File: src/rtl/lut_mux_pkg.sv
// Shared types and helpers for the run-time loadable truth-table evaluator.
package lut_mux_pkg;

  typedef enum logic [1:0] {
    IDLE  = 2'd0,
    LOAD  = 2'd1,
    SWEEP = 2'd2
  } state_t;

  function automatic int tbl_depth(input int n);
    return 1 << n;
  endfunction

endpackage

File: src/rtl/lut_mux_tree.sv
// Combinational 2^N_IN:1 selector built as a binary tree of 2:1 muxes.
module lut_mux_tree
  import lut_mux_pkg::*;
#(
  parameter int N_IN = 3
) (
  input  logic [tbl_depth(N_IN)-1:0] tbl,
  input  logic [N_IN-1:0]            sel,
  output logic                       y
);

  genvar gd, gi;
  generate
    // Level gd holds 2^gd nodes; the deepest level is the table itself.
    for (gd = 0; gd <= N_IN; gd++) begin : g_lvl
      logic [(1<<gd)-1:0] v;
      if (gd == N_IN) begin : g_leaf
        assign v = tbl;
      end else begin : g_node
        for (gi = 0; gi < (1 << gd); gi++) begin : g_mux
          assign v[gi] = sel[N_IN-1-gd] ? g_lvl[gd+1].v[2*gi+1] : g_lvl[gd+1].v[2*gi];
        end
      end
    end
  endgenerate

  assign y = g_lvl[0].v[0];

endmodule

File: src/rtl/lut_mux_eval.sv
// Registered truth-table evaluator: single lookups, serial table load and
// full-code sweep, all sharing one mux tree.
module lut_mux_eval
  import lut_mux_pkg::*;
#(
  parameter int                          N_IN       = 3,
  parameter logic [tbl_depth(N_IN)-1:0]  INIT_TABLE = 8'h14
) (
  input  logic            clk,
  input  logic            rst_n,
  input  logic            load_start,
  input  logic            load_bit,
  input  logic            load_valid,
  input  logic            eval_valid,
  input  logic [N_IN-1:0] eval_in,
  input  logic            sweep_start,
  output logic            out_valid,
  output logic [N_IN-1:0] out_in,
  output logic            out_y,
  output logic            busy,
  output logic            sweep_done
);

  localparam int DEPTH = tbl_depth(N_IN);

  state_t            state_reg, state_next;
  logic [DEPTH-1:0]  table_reg, shadow_reg, shadow_next;
  logic [N_IN:0]     load_cnt_reg, load_cnt_inc;
  logic [N_IN-1:0]   sweep_cnt_reg;
  logic [N_IN-1:0]   mux_sel;
  logic              mux_y;
  logic              load_last, sweep_last, eval_take, result_take;

  lut_mux_tree #(.N_IN(N_IN)) u_tree (
    .tbl (table_reg),
    .sel (mux_sel),
    .y   (mux_y)
  );

  always_comb begin
    state_next   = state_reg;
    shadow_next  = shadow_reg;
    shadow_next[load_cnt_reg[N_IN-1:0]] = load_bit;
    load_cnt_inc = load_cnt_reg + 1'b1;
    load_last    = (state_reg == LOAD) && load_valid && (load_cnt_inc == (N_IN+1)'(DEPTH));
    sweep_last   = (state_reg == SWEEP) && (sweep_cnt_reg == '1);
    eval_take    = eval_valid && (state_reg != SWEEP);
    result_take  = eval_take || (state_reg == SWEEP);
    mux_sel      = (state_reg == SWEEP) ? sweep_cnt_reg : eval_in;
    case (state_reg)
      IDLE: begin
        if (load_start)       state_next = LOAD;
        else if (sweep_start) state_next = SWEEP;
      end
      LOAD:    if (load_last)  state_next = IDLE;
      SWEEP:   if (sweep_last) state_next = IDLE;
      default: state_next = IDLE;
    endcase
  end

  assign busy = (state_reg != IDLE);

  always_ff @(posedge clk or negedge rst_n) begin
    if (!rst_n) begin
      state_reg     <= IDLE;
      table_reg     <= INIT_TABLE;
      shadow_reg    <= '0;
      load_cnt_reg  <= '0;
      sweep_cnt_reg <= '0;
      out_valid     <= 1'b0;
      out_in        <= '0;
      out_y         <= 1'b0;
      sweep_done    <= 1'b0;
    end else begin
      state_reg <= state_next;
      case (state_reg)
        IDLE: begin
          if (load_start) begin
            shadow_reg   <= '0;
            load_cnt_reg <= '0;
          end
        end
        LOAD: begin
          if (load_valid) begin
            shadow_reg   <= shadow_next;
            load_cnt_reg <= load_last ? '0 : load_cnt_inc;
          end
          // Commit includes the bit arriving on this same edge.
          if (load_last) table_reg <= shadow_next;
        end
        SWEEP:   sweep_cnt_reg <= sweep_cnt_reg + 1'b1;
        default: ;
      endcase
      out_valid  <= result_take;
      sweep_done <= sweep_last;
      if (result_take) begin
        out_in <= mux_sel;
        out_y  <= mux_y;
      end
    end
  end

endmodule

File: config.mk
export PLATFORM = asap7
export DESIGN_NAME = lut_mux_eval
export DESIGN_NICKNAME = d
export VERILOG_FILES = /design/src/rtl/lut_mux_pkg.sv /design/src/rtl/lut_mux_tree.sv /design/src/rtl/lut_mux_eval.sv
export SDC_FILE = /design/constraint.sdc
export NUM_CORES = 1
export LEC_CHECK = 0
export ABC_AREA = 1
export BUFFER_PORTS_ARGS = -buffer_cell BUFx4_ASAP7_75t_R
export CAP_MARGIN = 30
export CORE_UTILIZATION = 60
export CORNER = TC
export CTS_BUF_LIST = BUFx8_ASAP7_75t_R BUFx16f_ASAP7_75t_R
export CTS_CLUSTER_DIAMETER = 30
export DETAILED_ROUTE_END_ITERATION = 16
export PLACE_DENSITY = 0.87
export SLEW_MARGIN = 20
export SYNTH_ARGS = -nofsm -noshare
export SYNTH_HDL_FRONTEND = slang
export SYNTH_SLANG_ARGS = --single-unit
File: constraint.sdc
# times in ps, capacitances in fF
create_clock -name clk -period 390 [get_ports clk]
set_input_delay 39 -clock clk [delete_from_list [all_inputs] [get_ports clk]]
set_output_delay 39 -clock clk [all_outputs]
set_load 1 [all_outputs]
==> flow_results.xml, run 1 <==
<?xml version="1.0" encoding="UTF-8"?>
<metrics>
  <group name="floorplan">
    <metric name="rows" unit="">23</metric>
    <metric name="start_util" unit="">0.627</metric>
    <metric name="num_io_pins" unit="">17</metric>
    <metric name="die_area" unit="sq um">71.6</metric>
    <metric name="core_area" unit="sq um">39.9</metric>
    <metric name="height_of_the_chip" unit="um">8.46</metric>
    <metric name="chipWidth" unit="um">8.46</metric>
  </group>
  <group name="worst_setup_path">
    <metric name="critical_path_required" unit="ps">420</metric>
    <metric name="critPathArrivalTime" unit="ps">321</metric>
    <metric name="critical_path_class" unit="">reg -&gt; reg</metric>
    <metric name="timing.critical_path.fanout_max" unit="">17</metric>
    <metric name="startpoint_type_of_the_worst_setup_path" unit="">flip-flop</metric>
    <metric name="worst_setup_path_end_kind" unit="">flip-flop</metric>
    <metric name="register_to_register_setup_slack" unit="ps">99</metric>
  </group>
  <group name="placement">
    <metric name="postPlaceCellArea" unit="sq um">28.9</metric>
    <metric name="routabilityCongestion" unit="">0.498</metric>
    <metric name="numPortBuffers" unit="">16</metric>
    <metric name="dp_hpwl" unit="um">301</metric>
  </group>
  <group name="timing">
    <metric name="finalHoldWorstSlack" unit="ps">-0.591</metric>
    <metric name="fin_skew" unit="ps">2.70</metric>
    <metric name="setup_tns" unit="ps">0</metric>
    <metric name="max_freq" unit="MHz">3440</metric>
    <metric name="unrepaired_setup_endpoints_after_global_routing" unit="">no</metric>
    <metric name="min_period" unit="ps">291</metric>
    <metric name="report.final.setup_viol" unit="">0</metric>
    <metric name="drv_slew" unit="">0</metric>
    <metric name="final_min_period_over_clock_period" unit="">0.746</metric>
    <metric name="hold_violations" unit="">1</metric>
    <metric name="tightestPinTransition" unit="ps">84.6</metric>
    <metric name="worst_slew_margin_rel" unit="">0.736</metric>
  </group>
  <group name="global_route">
    <metric name="grt_pass1_wl" unit="um">674</metric>
    <metric name="grt_start_max_net_pins" unit="">32</metric>
    <metric name="first_global_vias" unit="">1576</metric>
    <metric name="gr-usage-all-layers" unit="">0.0767</metric>
    <metric name="grt.overflow.total" unit="">0</metric>
  </group>
  <group name="power_and_ir_drop">
    <metric name="power_leakage" unit="uW">0.0196</metric>
    <metric name="worst_ir_drop_vdd" unit="mV">4.71</metric>
    <metric name="power.density" unit="nW/um^2">13300</metric>
  </group>
  <group name="routing">
    <metric name="route.detailed.drc" unit="">0</metric>
    <metric name="drt-vias-per-instance" unit="">5.82</metric>
    <metric name="drtPass1Iterations" unit="">2</metric>
    <metric name="drt_iter0_drc" unit="">17</metric>
    <metric name="via_count" unit="">1596</metric>
    <metric name="overall_routed_net_length" unit="um">397</metric>
    <metric name="drt-wirelength-per-cell" unit="um">1.45</metric>
    <metric name="antenna_left" unit="">0</metric>
  </group>
  <group name="run">
    <metric name="cap_violations" unit="">0</metric>
  </group>
  <group name="final_layout">
    <metric name="nFillCells" unit="">186</metric>
    <metric name="antennaDiodeCount" unit="">0</metric>
    <metric name="drive_above_1_share" unit="">0.202</metric>
    <metric name="finish.net_count" unit="">237</metric>
    <metric name="final_design_area_no_fill" unit="sq um">30.1</metric>
    <metric name="area_delta_synth_final" unit="%">20.3</metric>
  </group>
  <group name="hold_path">
    <metric name="timing.hold.worst.class" unit="">in -&gt; async</metric>
  </group>
  <group name="clock_tree">
    <metric name="clock_tree_from_tritoncts" unit="">done</metric>
    <metric name="postCtsHoldBufs" unit="">0</metric>
    <metric name="cts_inserted_buffers" unit="">5</metric>
    <metric name="cts_htree_levels" unit="">2</metric>
    <metric name="cts_num_sinks" unit="">31</metric>
    <metric name="root_buffer_cell" unit="">BUFx8_ASAP7_75t_R</metric>
    <metric name="cts_max_path_buffers" unit="">2</metric>
    <metric name="cts_post_setup_buffers_inserted" unit="">0</metric>
    <metric name="post_cts_resized" unit="">0</metric>
    <metric name="clk_latency_worst_skew_pair" unit="ps">47</metric>
    <metric name="clk_transition_reported_paths" unit="ps">15</metric>
  </group>
  <group name="logic_synthesis">
    <metric name="post_synth_num_cell_types" unit="">25</metric>
    <metric name="number_of_instances_in_the_synthesized_netlist" unit="">176</metric>
    <metric name="syn_area" unit="sq um">25.0</metric>
    <metric name="synth_top_area_share" unit="">0.469</metric>
    <metric name="synth_seq_cells" unit="">31</metric>
    <metric name="netlist.top_cell.by_area" unit="">DFFASRHQNx1_ASAP7_75t_R</metric>
    <metric name="synthesized_area_divided_by_synthesized_cell_count" unit="sq um">0.142</metric>
    <metric name="netlist_top_cells_area" unit="">DFFASRHQNx1_ASAP7_75t_R, NOR2x1_ASAP7_75t_R, NAND2x1_ASAP7_75t_R, AO21x1_ASAP7_75t_R, INVx1_ASAP7_75t_R</metric>
    <metric name="synth_warnings" unit="">1</metric>
    <metric name="share_of_synthesized_area_occupied_by_flip_flops_and_latches" unit="">0.469</metric>
  </group>
  <group name="outcome">
    <metric name="status" unit="">finished with violations</metric>
    <metric name="violations" unit="">negative hold slack</metric>
  </group>
</metrics>
## where the power goes
group          leakage (uW)  switching (uW)  total (uW)  internal [uW]
Combinational        0.0128            81.9         154           71.7
Clock               0.00156            34.4        88.1           53.6
Sequential          0.00519            29.7         159            129
Total                0.0196             146         400            254
## cells in the mapped netlist
master                    n
AND2x2_ASAP7_75t_R        2
AND3x1_ASAP7_75t_R        2
AO21x1_ASAP7_75t_R       17
AO22x1_ASAP7_75t_R        7
AO31x2_ASAP7_75t_R        1
AO32x1_ASAP7_75t_R        1
AOI21x1_ASAP7_75t_R       5
BUFx12f_ASAP7_75t_R       1
BUFx2_ASAP7_75t_R         1
BUFx6f_ASAP7_75t_R        1
DFFASRHQNx1_ASAP7_75t_R  31
INVx1_ASAP7_75t_R        28
INVx2_ASAP7_75t_R         1
INVx4_ASAP7_75t_R         1
NAND2x1_ASAP7_75t_R      21
NAND2x2_ASAP7_75t_R       2
NAND3x1_ASAP7_75t_R       3
NOR2x1_ASAP7_75t_R       22
NOR2x2_ASAP7_75t_R        1
OA21x2_ASAP7_75t_R       10
OAI21x1_ASAP7_75t_R       6
OAI22x1_ASAP7_75t_R       2
OR3x1_ASAP7_75t_R         6
TIEHIx1_ASAP7_75t_R       1
XOR2x2_ASAP7_75t_R        3
## through the flow
step           std cells  power [uW]   util  worst slack, ps
4_1_cts              274         400  0.754              101
5_1_grt              274         414  0.754             92.4
3_5_place_dp         266         312  0.725              103
6_report             274         400  0.754             99.0
2_1_floorplan        206         288      -              131
3_3_place_gp         266         308  0.725              112
## cells in the final DEF (no fill, tap or decap), types with 6 or more instances in the layout
master / instances
DFFASRHQNx1_ASAP7_75t_R: 31
TIEHIx1_ASAP7_75t_R: 31
INVx1_ASAP7_75t_R: 28
NOR2x1_ASAP7_75t_R: 22
NAND2x1_ASAP7_75t_R: 21
AO21x1_ASAP7_75t_R: 17
BUFx4_ASAP7_75t_R: 16
OA21x2_ASAP7_75t_R: 10
AO22x1_ASAP7_75t_R: 7
OR3x1_ASAP7_75t_R: 6
OAI21x1_ASAP7_75t_R: 6
BUFx8_ASAP7_75t_R: 6
## cell type report
class | count | area (sq um) | area share
timing repair buffer | 17 | 1.72 | 0.0571
sequential | 31 | 11.8 | 0.390
tie | 31 | 1.36 | 0.0450
inverter | 30 | 1.37 | 0.0455
multi-input combinational | 111 | 11.4 | 0.378
clock buffer | 6 | 1.05 | 0.0349
clock inverter | 2 | 0.131 | 0.00436
tap | 46 | 1.34 | 0.0446
## logic make-up after synthesis
logic type | count (synthesis) | synth area share
XOR/XNOR | 3 | 0.0192
AO/OA/AOI/OAI | 49 | 0.214
AND/OR/NAND/NOR | 59 | 0.222
buffers and inverters | 33 | 0.0740
other | 1 | 0.00175
flip-flops | 31 | 0.469
## layer usage
metal / vias up / wire (um) / global-route usage
M3: 70 / 216 / 0.174
M2: 878 / 134 / 0.140
M5: 0 / 13 / 0.0290
M1: 636 / - / -
M7: - / 0 / 0
M4: 12 / 32 / 0.0306
M6: 0 / 0 / 0
## path summary, 6_finish.rpt
kind,start,endpoint,cells past startpoint
hold / removal,rst_n,out_in[2],1
max in group asynchronous,rst_n,table_reg[2],1
hold reg to reg,shadow_reg[4],shadow_reg[4],1
min in group clk,sweep_start,state_reg[1],2
setup reg to reg,load_cnt_reg[2],state_reg[1],6
setup / recovery,load_cnt_reg[2],state_reg[1],6
## worst max-delay path, stage by stage, from the launching register on
cell and delay (ps):
DFFASRHQNx1_ASAP7_75t_R 78, INVx1_ASAP7_75t_R 43, NAND2x1_ASAP7_75t_R 23, OR3x1_ASAP7_75t_R 33
BUFx3_ASAP7_75t_R 34, NAND2x1_ASAP7_75t_R 33, AO31x2_ASAP7_75t_R 28
Power figures use the tool's default switching activity.
==> run 2, diff against run 1 <==
--- a/config.mk
+++ b/config.mk
@@ -8,12 +8,12 @@
 export ABC_AREA = 1
 export BUFFER_PORTS_ARGS = -buffer_cell BUFx4_ASAP7_75t_R
 export CAP_MARGIN = 30
-export CORE_UTILIZATION = 60
+export CORE_UTILIZATION = 59
 export CORNER = TC
 export CTS_BUF_LIST = BUFx8_ASAP7_75t_R BUFx16f_ASAP7_75t_R
 export CTS_CLUSTER_DIAMETER = 30
 export DETAILED_ROUTE_END_ITERATION = 16
-export PLACE_DENSITY = 0.87
+export PLACE_DENSITY = 0.86
 export SLEW_MARGIN = 20
 export SYNTH_ARGS = -nofsm -noshare
 export SYNTH_HDL_FRONTEND = slang
==> constraint.sdc (replaced) <==
# times in ps, capacitances in fF
create_clock -name clk -period 272 [get_ports clk]
set_input_delay 27.2 -clock clk [delete_from_list [all_inputs] [get_ports clk]]
set_output_delay 27.2 -clock clk [all_outputs]
set_load 1 [all_outputs]
==> flow_results.xml, run 2 (synthesized netlist as in run 1, its figures left out) <==
<?xml version="1.0" encoding="UTF-8"?>
<metrics>
  <group name="run">
    <metric name="cap_violations" unit="">0</metric>
  </group>
  <group name="timing">
    <metric name="unrepaired_setup_endpoints_after_global_routing" unit="">no</metric>
    <metric name="finalHoldWorstSlack" unit="ps">6.30</metric>
    <metric name="min_period" unit="ps">261</metric>
    <metric name="setup_tns" unit="ps">0</metric>
    <metric name="worst_slew_margin_rel" unit="">0.749</metric>
    <metric name="tightestPinTransition" unit="ps">80.3</metric>
    <metric name="fin_skew" unit="ps">2.27</metric>
    <metric name="report.final.setup_viol" unit="">0</metric>
    <metric name="max_freq" unit="MHz">3830</metric>
    <metric name="drv_slew" unit="">0</metric>
    <metric name="hold_violations" unit="">0</metric>
    <metric name="final_min_period_over_clock_period" unit="">0.961</metric>
  </group>
  <group name="final_layout">
    <metric name="final_cells" unit="">283</metric>
    <metric name="final_cell_mix" unit="">DFFASRHQNx1_ASAP7_75t_R, TIEHIx1_ASAP7_75t_R, INVx1_ASAP7_75t_R</metric>
    <metric name="drive_above_1_share" unit="">0.232</metric>
    <metric name="final_core_util" unit="">0.766</metric>
    <metric name="antennaDiodeCount" unit="">0</metric>
    <metric name="final_design_area_no_fill" unit="sq um">30.8</metric>
    <metric name="area_delta_synth_final" unit="%">23.1</metric>
    <metric name="finish.net_count" unit="">246</metric>
  </group>
  <group name="routing">
    <metric name="overall_routed_net_length" unit="um">404</metric>
    <metric name="drt-wirelength-per-cell" unit="um">1.43</metric>
    <metric name="drt_iter0_drc" unit="">22</metric>
    <metric name="drtPass1Iterations" unit="">2</metric>
    <metric name="antenna_left" unit="">0</metric>
    <metric name="route.detailed.drc" unit="">0</metric>
    <metric name="drt-vias-per-instance" unit="">5.81</metric>
    <metric name="via_count" unit="">1644</metric>
  </group>
  <group name="worst_setup_path">
    <metric name="startpoint_type_of_the_worst_setup_path" unit="">flip-flop</metric>
    <metric name="crit_buf_inv" unit="">2</metric>
    <metric name="worst-r2r-cell-count" unit="">7</metric>
    <metric name="timing.critical_path.fanout_max" unit="">16</metric>
    <metric name="critical_path_s_slowest_cell" unit="">DFFASRHQNx1_ASAP7_75t_R</metric>
    <metric name="cell_chain_of_the_critical_path" unit="">BUFx3 -&gt; NOR2x2 -&gt; NAND2x2 -&gt; OR3x1 -&gt; BUFx6f -&gt; NAND2x1 -&gt; OA21x2</metric>
    <metric name="worstSetupPathDepth" unit="">7</metric>
    <metric name="critical_path_required" unit="ps">301</metric>
    <metric name="worst_setup_path_end_kind" unit="">flip-flop</metric>
    <metric name="critical_path_class" unit="">reg -&gt; reg</metric>
    <metric name="max_stage_delay" unit="ps">82</metric>
    <metric name="path_delay_family" unit="">flip-flops</metric>
    <metric name="critPathArrivalTime" unit="ps">290</metric>
  </group>
  <group name="clock_tree">
    <metric name="cts_post_setup_buffers_inserted" unit="">0</metric>
    <metric name="clk_latency_worst_skew_pair" unit="ps">46</metric>
    <metric name="clk_transition_reported_paths" unit="ps">14</metric>
    <metric name="root_buffer_cell" unit="">BUFx8_ASAP7_75t_R</metric>
    <metric name="cts_htree_levels" unit="">2</metric>
    <metric name="cts_max_path_buffers" unit="">2</metric>
    <metric name="cts_num_sinks" unit="">31</metric>
    <metric name="clock_tree_from_tritoncts" unit="">done</metric>
    <metric name="cts_inserted_buffers" unit="">5</metric>
    <metric name="postCtsHoldBufs" unit="">1</metric>
    <metric name="post_cts_resized" unit="">0</metric>
  </group>
  <group name="power_and_ir_drop">
    <metric name="worst_ir_drop_vdd" unit="mV">6.29</metric>
    <metric name="power_leakage" unit="uW">0.0209</metric>
    <metric name="power.density" unit="nW/um^2">18600</metric>
  </group>
  <group name="placement">
    <metric name="routabilityCongestion" unit="">0.524</metric>
    <metric name="numPortBuffers" unit="">16</metric>
    <metric name="numPlacedInstances" unit="">274</metric>
    <metric name="dp_hpwl" unit="um">318</metric>
    <metric name="postPlaceCellArea" unit="sq um">29.7</metric>
  </group>
  <group name="floorplan">
    <metric name="die_area" unit="sq um">72.5</metric>
    <metric name="rows" unit="">23</metric>
    <metric name="core_area" unit="sq um">40.2</metric>
    <metric name="chipWidth" unit="um">8.51</metric>
    <metric name="num_io_pins" unit="">17</metric>
    <metric name="height_of_the_chip" unit="um">8.51</metric>
    <metric name="start_util" unit="">0.622</metric>
  </group>
  <group name="global_route">
    <metric name="first_global_vias" unit="">1631</metric>
    <metric name="grt_start_max_net_pins" unit="">32</metric>
    <metric name="grt.overflow.total" unit="">0</metric>
    <metric name="grt_pass1_wl" unit="um">695</metric>
    <metric name="gr-usage-all-layers" unit="">0.0779</metric>
  </group>
  <group name="outcome">
    <metric name="status" unit="">finished, final reports clean</metric>
  </group>
  <group name="hold_path">
    <metric name="timing.hold.worst.class" unit="">in -&gt; async</metric>
  </group>
</metrics>
-- run 2: report_power, final --
group / leakage (uW) / switching, uW / internal, uW
logic: 0.0143 / 122 / 113
registers: 0.00519 / 39.5 / 185
clock network: 0.00135 / 48.5 / 65.1
-- run 2: layer usage --
metal	wire, um	vias to the layer above	GRT usage
M5	11	0	0.0213
M3	225	75	0.182
M2	136	904	0.150
M1	-	654	-
M4	31	11	0.0238
M6	0	0	0
M7	0	-	0
-- run 2: final cells by class --
| cell class | instances | area, sq um |
|---|---|---|
| flip-flops and latches | 31 | 11.8 |
| multi-input cells | 111 | 11.4 |
| tie cells | 31 | 1.36 |
| clock inverters | 3 | 0.175 |
| repair buffers | 26 | 2.55 |
| clock buffers | 5 | 0.875 |
| well taps | 46 | 1.34 |
| fillers | 188 | 9.43 |
| inverters | 30 | 1.37 |
-- run 2: stage by stage --
| step | setup slack, ps | total power [uW] |
|---|---|---|
| floorplan | 12.9 | 413 |
| global placement | 17.6 | 453 |
| detailed placement | 13.3 | 459 |
| CTS | 10.1 | 573 |
| global route | 1.11 | 591 |
| finish | 10.6 | 572 |
-- run 2: worst paths after layout --
kind / start / to / slack (ps)
min reg2reg: shadow_reg[4] / shadow_reg[4] / 59
max in group asynchronous: rst_n / table_reg[2] / 218
max: state_reg[0] / table_reg[2] / 11
max reg2reg: state_reg[0] / table_reg[2] / 11
min in group clk: sweep_start / state_reg[1] / 9
min: rst_n / out_in[0] / 6
==> run 3, diff against run 2 <==
--- a/config.mk
+++ b/config.mk
@@ -6,14 +6,14 @@
 export NUM_CORES = 1
 export LEC_CHECK = 0
 export ABC_AREA = 1
-export BUFFER_PORTS_ARGS = -buffer_cell BUFx4_ASAP7_75t_R
 export CAP_MARGIN = 30
-export CORE_UTILIZATION = 59
+export CORE_UTILIZATION = 60
 export CORNER = TC
 export CTS_BUF_LIST = BUFx8_ASAP7_75t_R BUFx16f_ASAP7_75t_R
 export CTS_CLUSTER_DIAMETER = 30
 export DETAILED_ROUTE_END_ITERATION = 16
-export PLACE_DENSITY = 0.86
+export DONT_BUFFER_PORTS = 1
+export PLACE_DENSITY = 0.83
 export SLEW_MARGIN = 20
 export SYNTH_ARGS = -nofsm -noshare
 export SYNTH_HDL_FRONTEND = slang
==> flow_results.xml, run 3 (synthesized netlist as in run 1, its figures left out) <==
<?xml version="1.0" encoding="UTF-8"?>
<metrics>
  <group name="outcome">
    <metric name="status" unit="">finished, final reports clean</metric>
  </group>
  <group name="power_and_ir_drop">
    <metric name="switching_power" unit="uW">206</metric>
    <metric name="power_frac_comb" unit="">0.400</metric>
    <metric name="power_leakage" unit="uW">0.0188</metric>
    <metric name="switching_share" unit="">0.368</metric>
    <metric name="power.clock.fraction" unit="">0.196</metric>
    <metric name="internal_power" unit="uW">353</metric>
    <metric name="totalPowerFinal" unit="uW">559</metric>
    <metric name="worst_ir_drop_vdd" unit="mV">6.87</metric>
    <metric name="power.density" unit="nW/um^2">19100</metric>
    <metric name="power_frac_seq" unit="">0.403</metric>
  </group>
  <group name="clock_tree">
    <metric name="root_buffer_cell" unit="">BUFx8_ASAP7_75t_R</metric>
    <metric name="cts_htree_levels" unit="">2</metric>
    <metric name="clk_transition_reported_paths" unit="ps">14</metric>
    <metric name="post_cts_resized" unit="">0</metric>
    <metric name="cts_max_path_buffers" unit="">2</metric>
    <metric name="clk_latency_worst_skew_pair" unit="ps">46</metric>
    <metric name="clock_tree_from_tritoncts" unit="">done</metric>
    <metric name="cts_num_sinks" unit="">31</metric>
    <metric name="cts_inserted_buffers" unit="">5</metric>
  </group>
  <group name="routing">
    <metric name="route.detailed.drc" unit="">0</metric>
    <metric name="routedLengthm2" unit="um">132</metric>
    <metric name="drt-vias-per-instance" unit="">6.00</metric>
    <metric name="wl_m3" unit="um">206</metric>
    <metric name="drt-wirelength-per-cell" unit="um">1.46</metric>
    <metric name="drtPass1Iterations" unit="">3</metric>
    <metric name="drt_iter0_drc" unit="">24</metric>
    <metric name="overall_routed_net_length" unit="um">393</metric>
    <metric name="antenna_left" unit="">0</metric>
    <metric name="m4_length" unit="um">38</metric>
    <metric name="via_count" unit="">1615</metric>
  </group>
  <group name="worst_setup_path">
    <metric name="worst-r2r-cell-count" unit="">6</metric>
    <metric name="cell_chain_of_the_critical_path" unit="">NAND2x1 -&gt; NOR2x1 -&gt; OR3x1 -&gt; AOI21x1 -&gt; OAI21x1 -&gt; NAND2x1</metric>
    <metric name="timing.critical_path.mode_cell" unit="">NAND2x1_ASAP7_75t_R</metric>
    <metric name="register_to_register_setup_slack" unit="ps">9</metric>
    <metric name="critical_path_required" unit="ps">300</metric>
    <metric name="critical_path_class" unit="">reg -&gt; reg</metric>
    <metric name="timing.critical_path.fanout_max" unit="">5</metric>
    <metric name="startpoint_type_of_the_worst_setup_path" unit="">flip-flop</metric>
    <metric name="max_stage_delay" unit="ps">85</metric>
    <metric name="critical_path_s_slowest_cell" unit="">DFFASRHQNx1_ASAP7_75t_R</metric>
    <metric name="worstReg2RegEnd" unit="">out_y</metric>
    <metric name="critPathArrivalTime" unit="ps">291</metric>
    <metric name="worst_setup_path_end_kind" unit="">flip-flop</metric>
    <metric name="worstReg2RegStart" unit="">state_reg[0]</metric>
  </group>
  <group name="floorplan">
    <metric name="core_area" unit="sq um">39.9</metric>
    <metric name="height_of_the_chip" unit="um">8.46</metric>
    <metric name="chipWidth" unit="um">8.46</metric>
    <metric name="die_area" unit="sq um">71.6</metric>
    <metric name="rows" unit="">23</metric>
    <metric name="start_util" unit="">0.627</metric>
    <metric name="num_io_pins" unit="">17</metric>
  </group>
  <group name="placement">
    <metric name="postPlaceCellArea" unit="sq um">27.7</metric>
    <metric name="dp_hpwl" unit="um">298</metric>
    <metric name="numPortBuffers" unit="">0</metric>
    <metric name="routabilityCongestion" unit="">0.474</metric>
  </group>
  <group name="timing">
    <metric name="tightestPinTransition" unit="ps">137</metric>
    <metric name="drv_slew" unit="">0</metric>
    <metric name="final_min_period_over_clock_period" unit="">0.968</metric>
    <metric name="max_freq" unit="MHz">3800</metric>
    <metric name="fin_skew" unit="ps">2.03</metric>
    <metric name="worst_slew_margin_rel" unit="">0.571</metric>
    <metric name="unrepaired_setup_endpoints_after_global_routing" unit="">no</metric>
    <metric name="hold_violations" unit="">0</metric>
    <metric name="min_period" unit="ps">263</metric>
    <metric name="report.final.setup_viol" unit="">0</metric>
    <metric name="setup_tns" unit="ps">0</metric>
  </group>
  <group name="final_layout">
    <metric name="area_delta_synth_final" unit="%">16.9</metric>
    <metric name="drive_above_1_share" unit="">0.175</metric>
    <metric name="final_design_area_no_fill" unit="sq um">29.3</metric>
    <metric name="antennaDiodeCount" unit="">0</metric>
    <metric name="final_cell_mix" unit="">DFFASRHQNx1_ASAP7_75t_R, TIEHIx1_ASAP7_75t_R, INVx1_ASAP7_75t_R</metric>
    <metric name="finish.net_count" unit="">232</metric>
  </group>
  <group name="global_route">
    <metric name="first_global_vias" unit="">1529</metric>
    <metric name="grt_start_max_net_pins" unit="">32</metric>
    <metric name="grt.overflow.total" unit="">0</metric>
    <metric name="grt_pass1_wl" unit="um">654</metric>
    <metric name="gr-usage-all-layers" unit="">0.0733</metric>
  </group>
  <group name="run">
    <metric name="cap_violations" unit="">0</metric>
  </group>
  <group name="hold_path">
    <metric name="timing.hold.worst.class" unit="">in -&gt; async</metric>
  </group>
</metrics>
==> run 3: area by class of cell <==
cell class,instances,area (sq um)
Multi-Input combinational cell,111,11.4
Inverter,30,1.37
Clock inverter,3,0.146
Tap cell,46,1.34
Clock buffer,5,0.875
Sequential cell,31,11.8
Fill cell,200,10.6
Tie cell,31,1.36
Timing Repair Buffer,12,1.05
==> run 3: worst max path at each step <==
stage | startpoint | endpoint | slack, ps
after floorplan | load_cnt_reg[2] | table_reg[5] | 13
after global placement | state_reg[0] | out_y | 15
after detailed placement | state_reg[0] | out_y | 6
after CTS | state_reg[0] | out_y | 8
after global routing | state_reg[0] | out_y | 0.5
final | state_reg[0] | out_y | 9
==> run 3: through the flow <==
stage | hold WS [ps] | setup WS [ps] | cells | util
2_1_floorplan | 0.532 | 12.9 | 206 | -
3_3_place_gp | 4.61 | 15.0 | 254 | 0.694
3_5_place_dp | 4.23 | 6.40 | 254 | 0.694
4_1_cts | 1.70 | 7.80 | 266 | 0.727
5_1_grt | 1.80 | 0.523 | 269 | 0.734
6_report | 1.30 | 8.82 | 269 | 0.734
==> run 3: power by group through the flow <==
stage | Combinational, uW | Clock [uW] | Sequential (uW)
after floorplan | 188 | 0 | 225
after global placement | 210 | 0 | 226
after detailed placement | 215 | 0 | 228
after CTS | 219 | 112 | 226
after global routing | 234 | 116 | 228
final | 224 | 110 | 225
==> run 3: critical path: cells and delay by family, from the launching register on <==
kind / cells / cell delay (ps)
AOI/OAI and AO/OA: 2 / 27
and+or+nand+nor: 4 / 132
DFF: 1 / 85
==> run 3: routing by layer <==
metal	global-route usage	part of all wire	vias to the layer above
M1	-	-	626
M2	0.145	0.34	880
M3	0.159	0.52	96
M4	0.0300	0.097	13
M5	0.0233	0.038	0
M6	0	0	0
M7	0	0	-
==> run 3: repair_timing <==
| action | 4_1_cts | 5_1_grt |
|---|---|---|
| endpoints found under the hold margin | 33 | 0 |
| setup buffers | 0 | 3 |
| hold buffers | 4 | 0 |
| endpoints found under the setup margin | 0 | 1 |
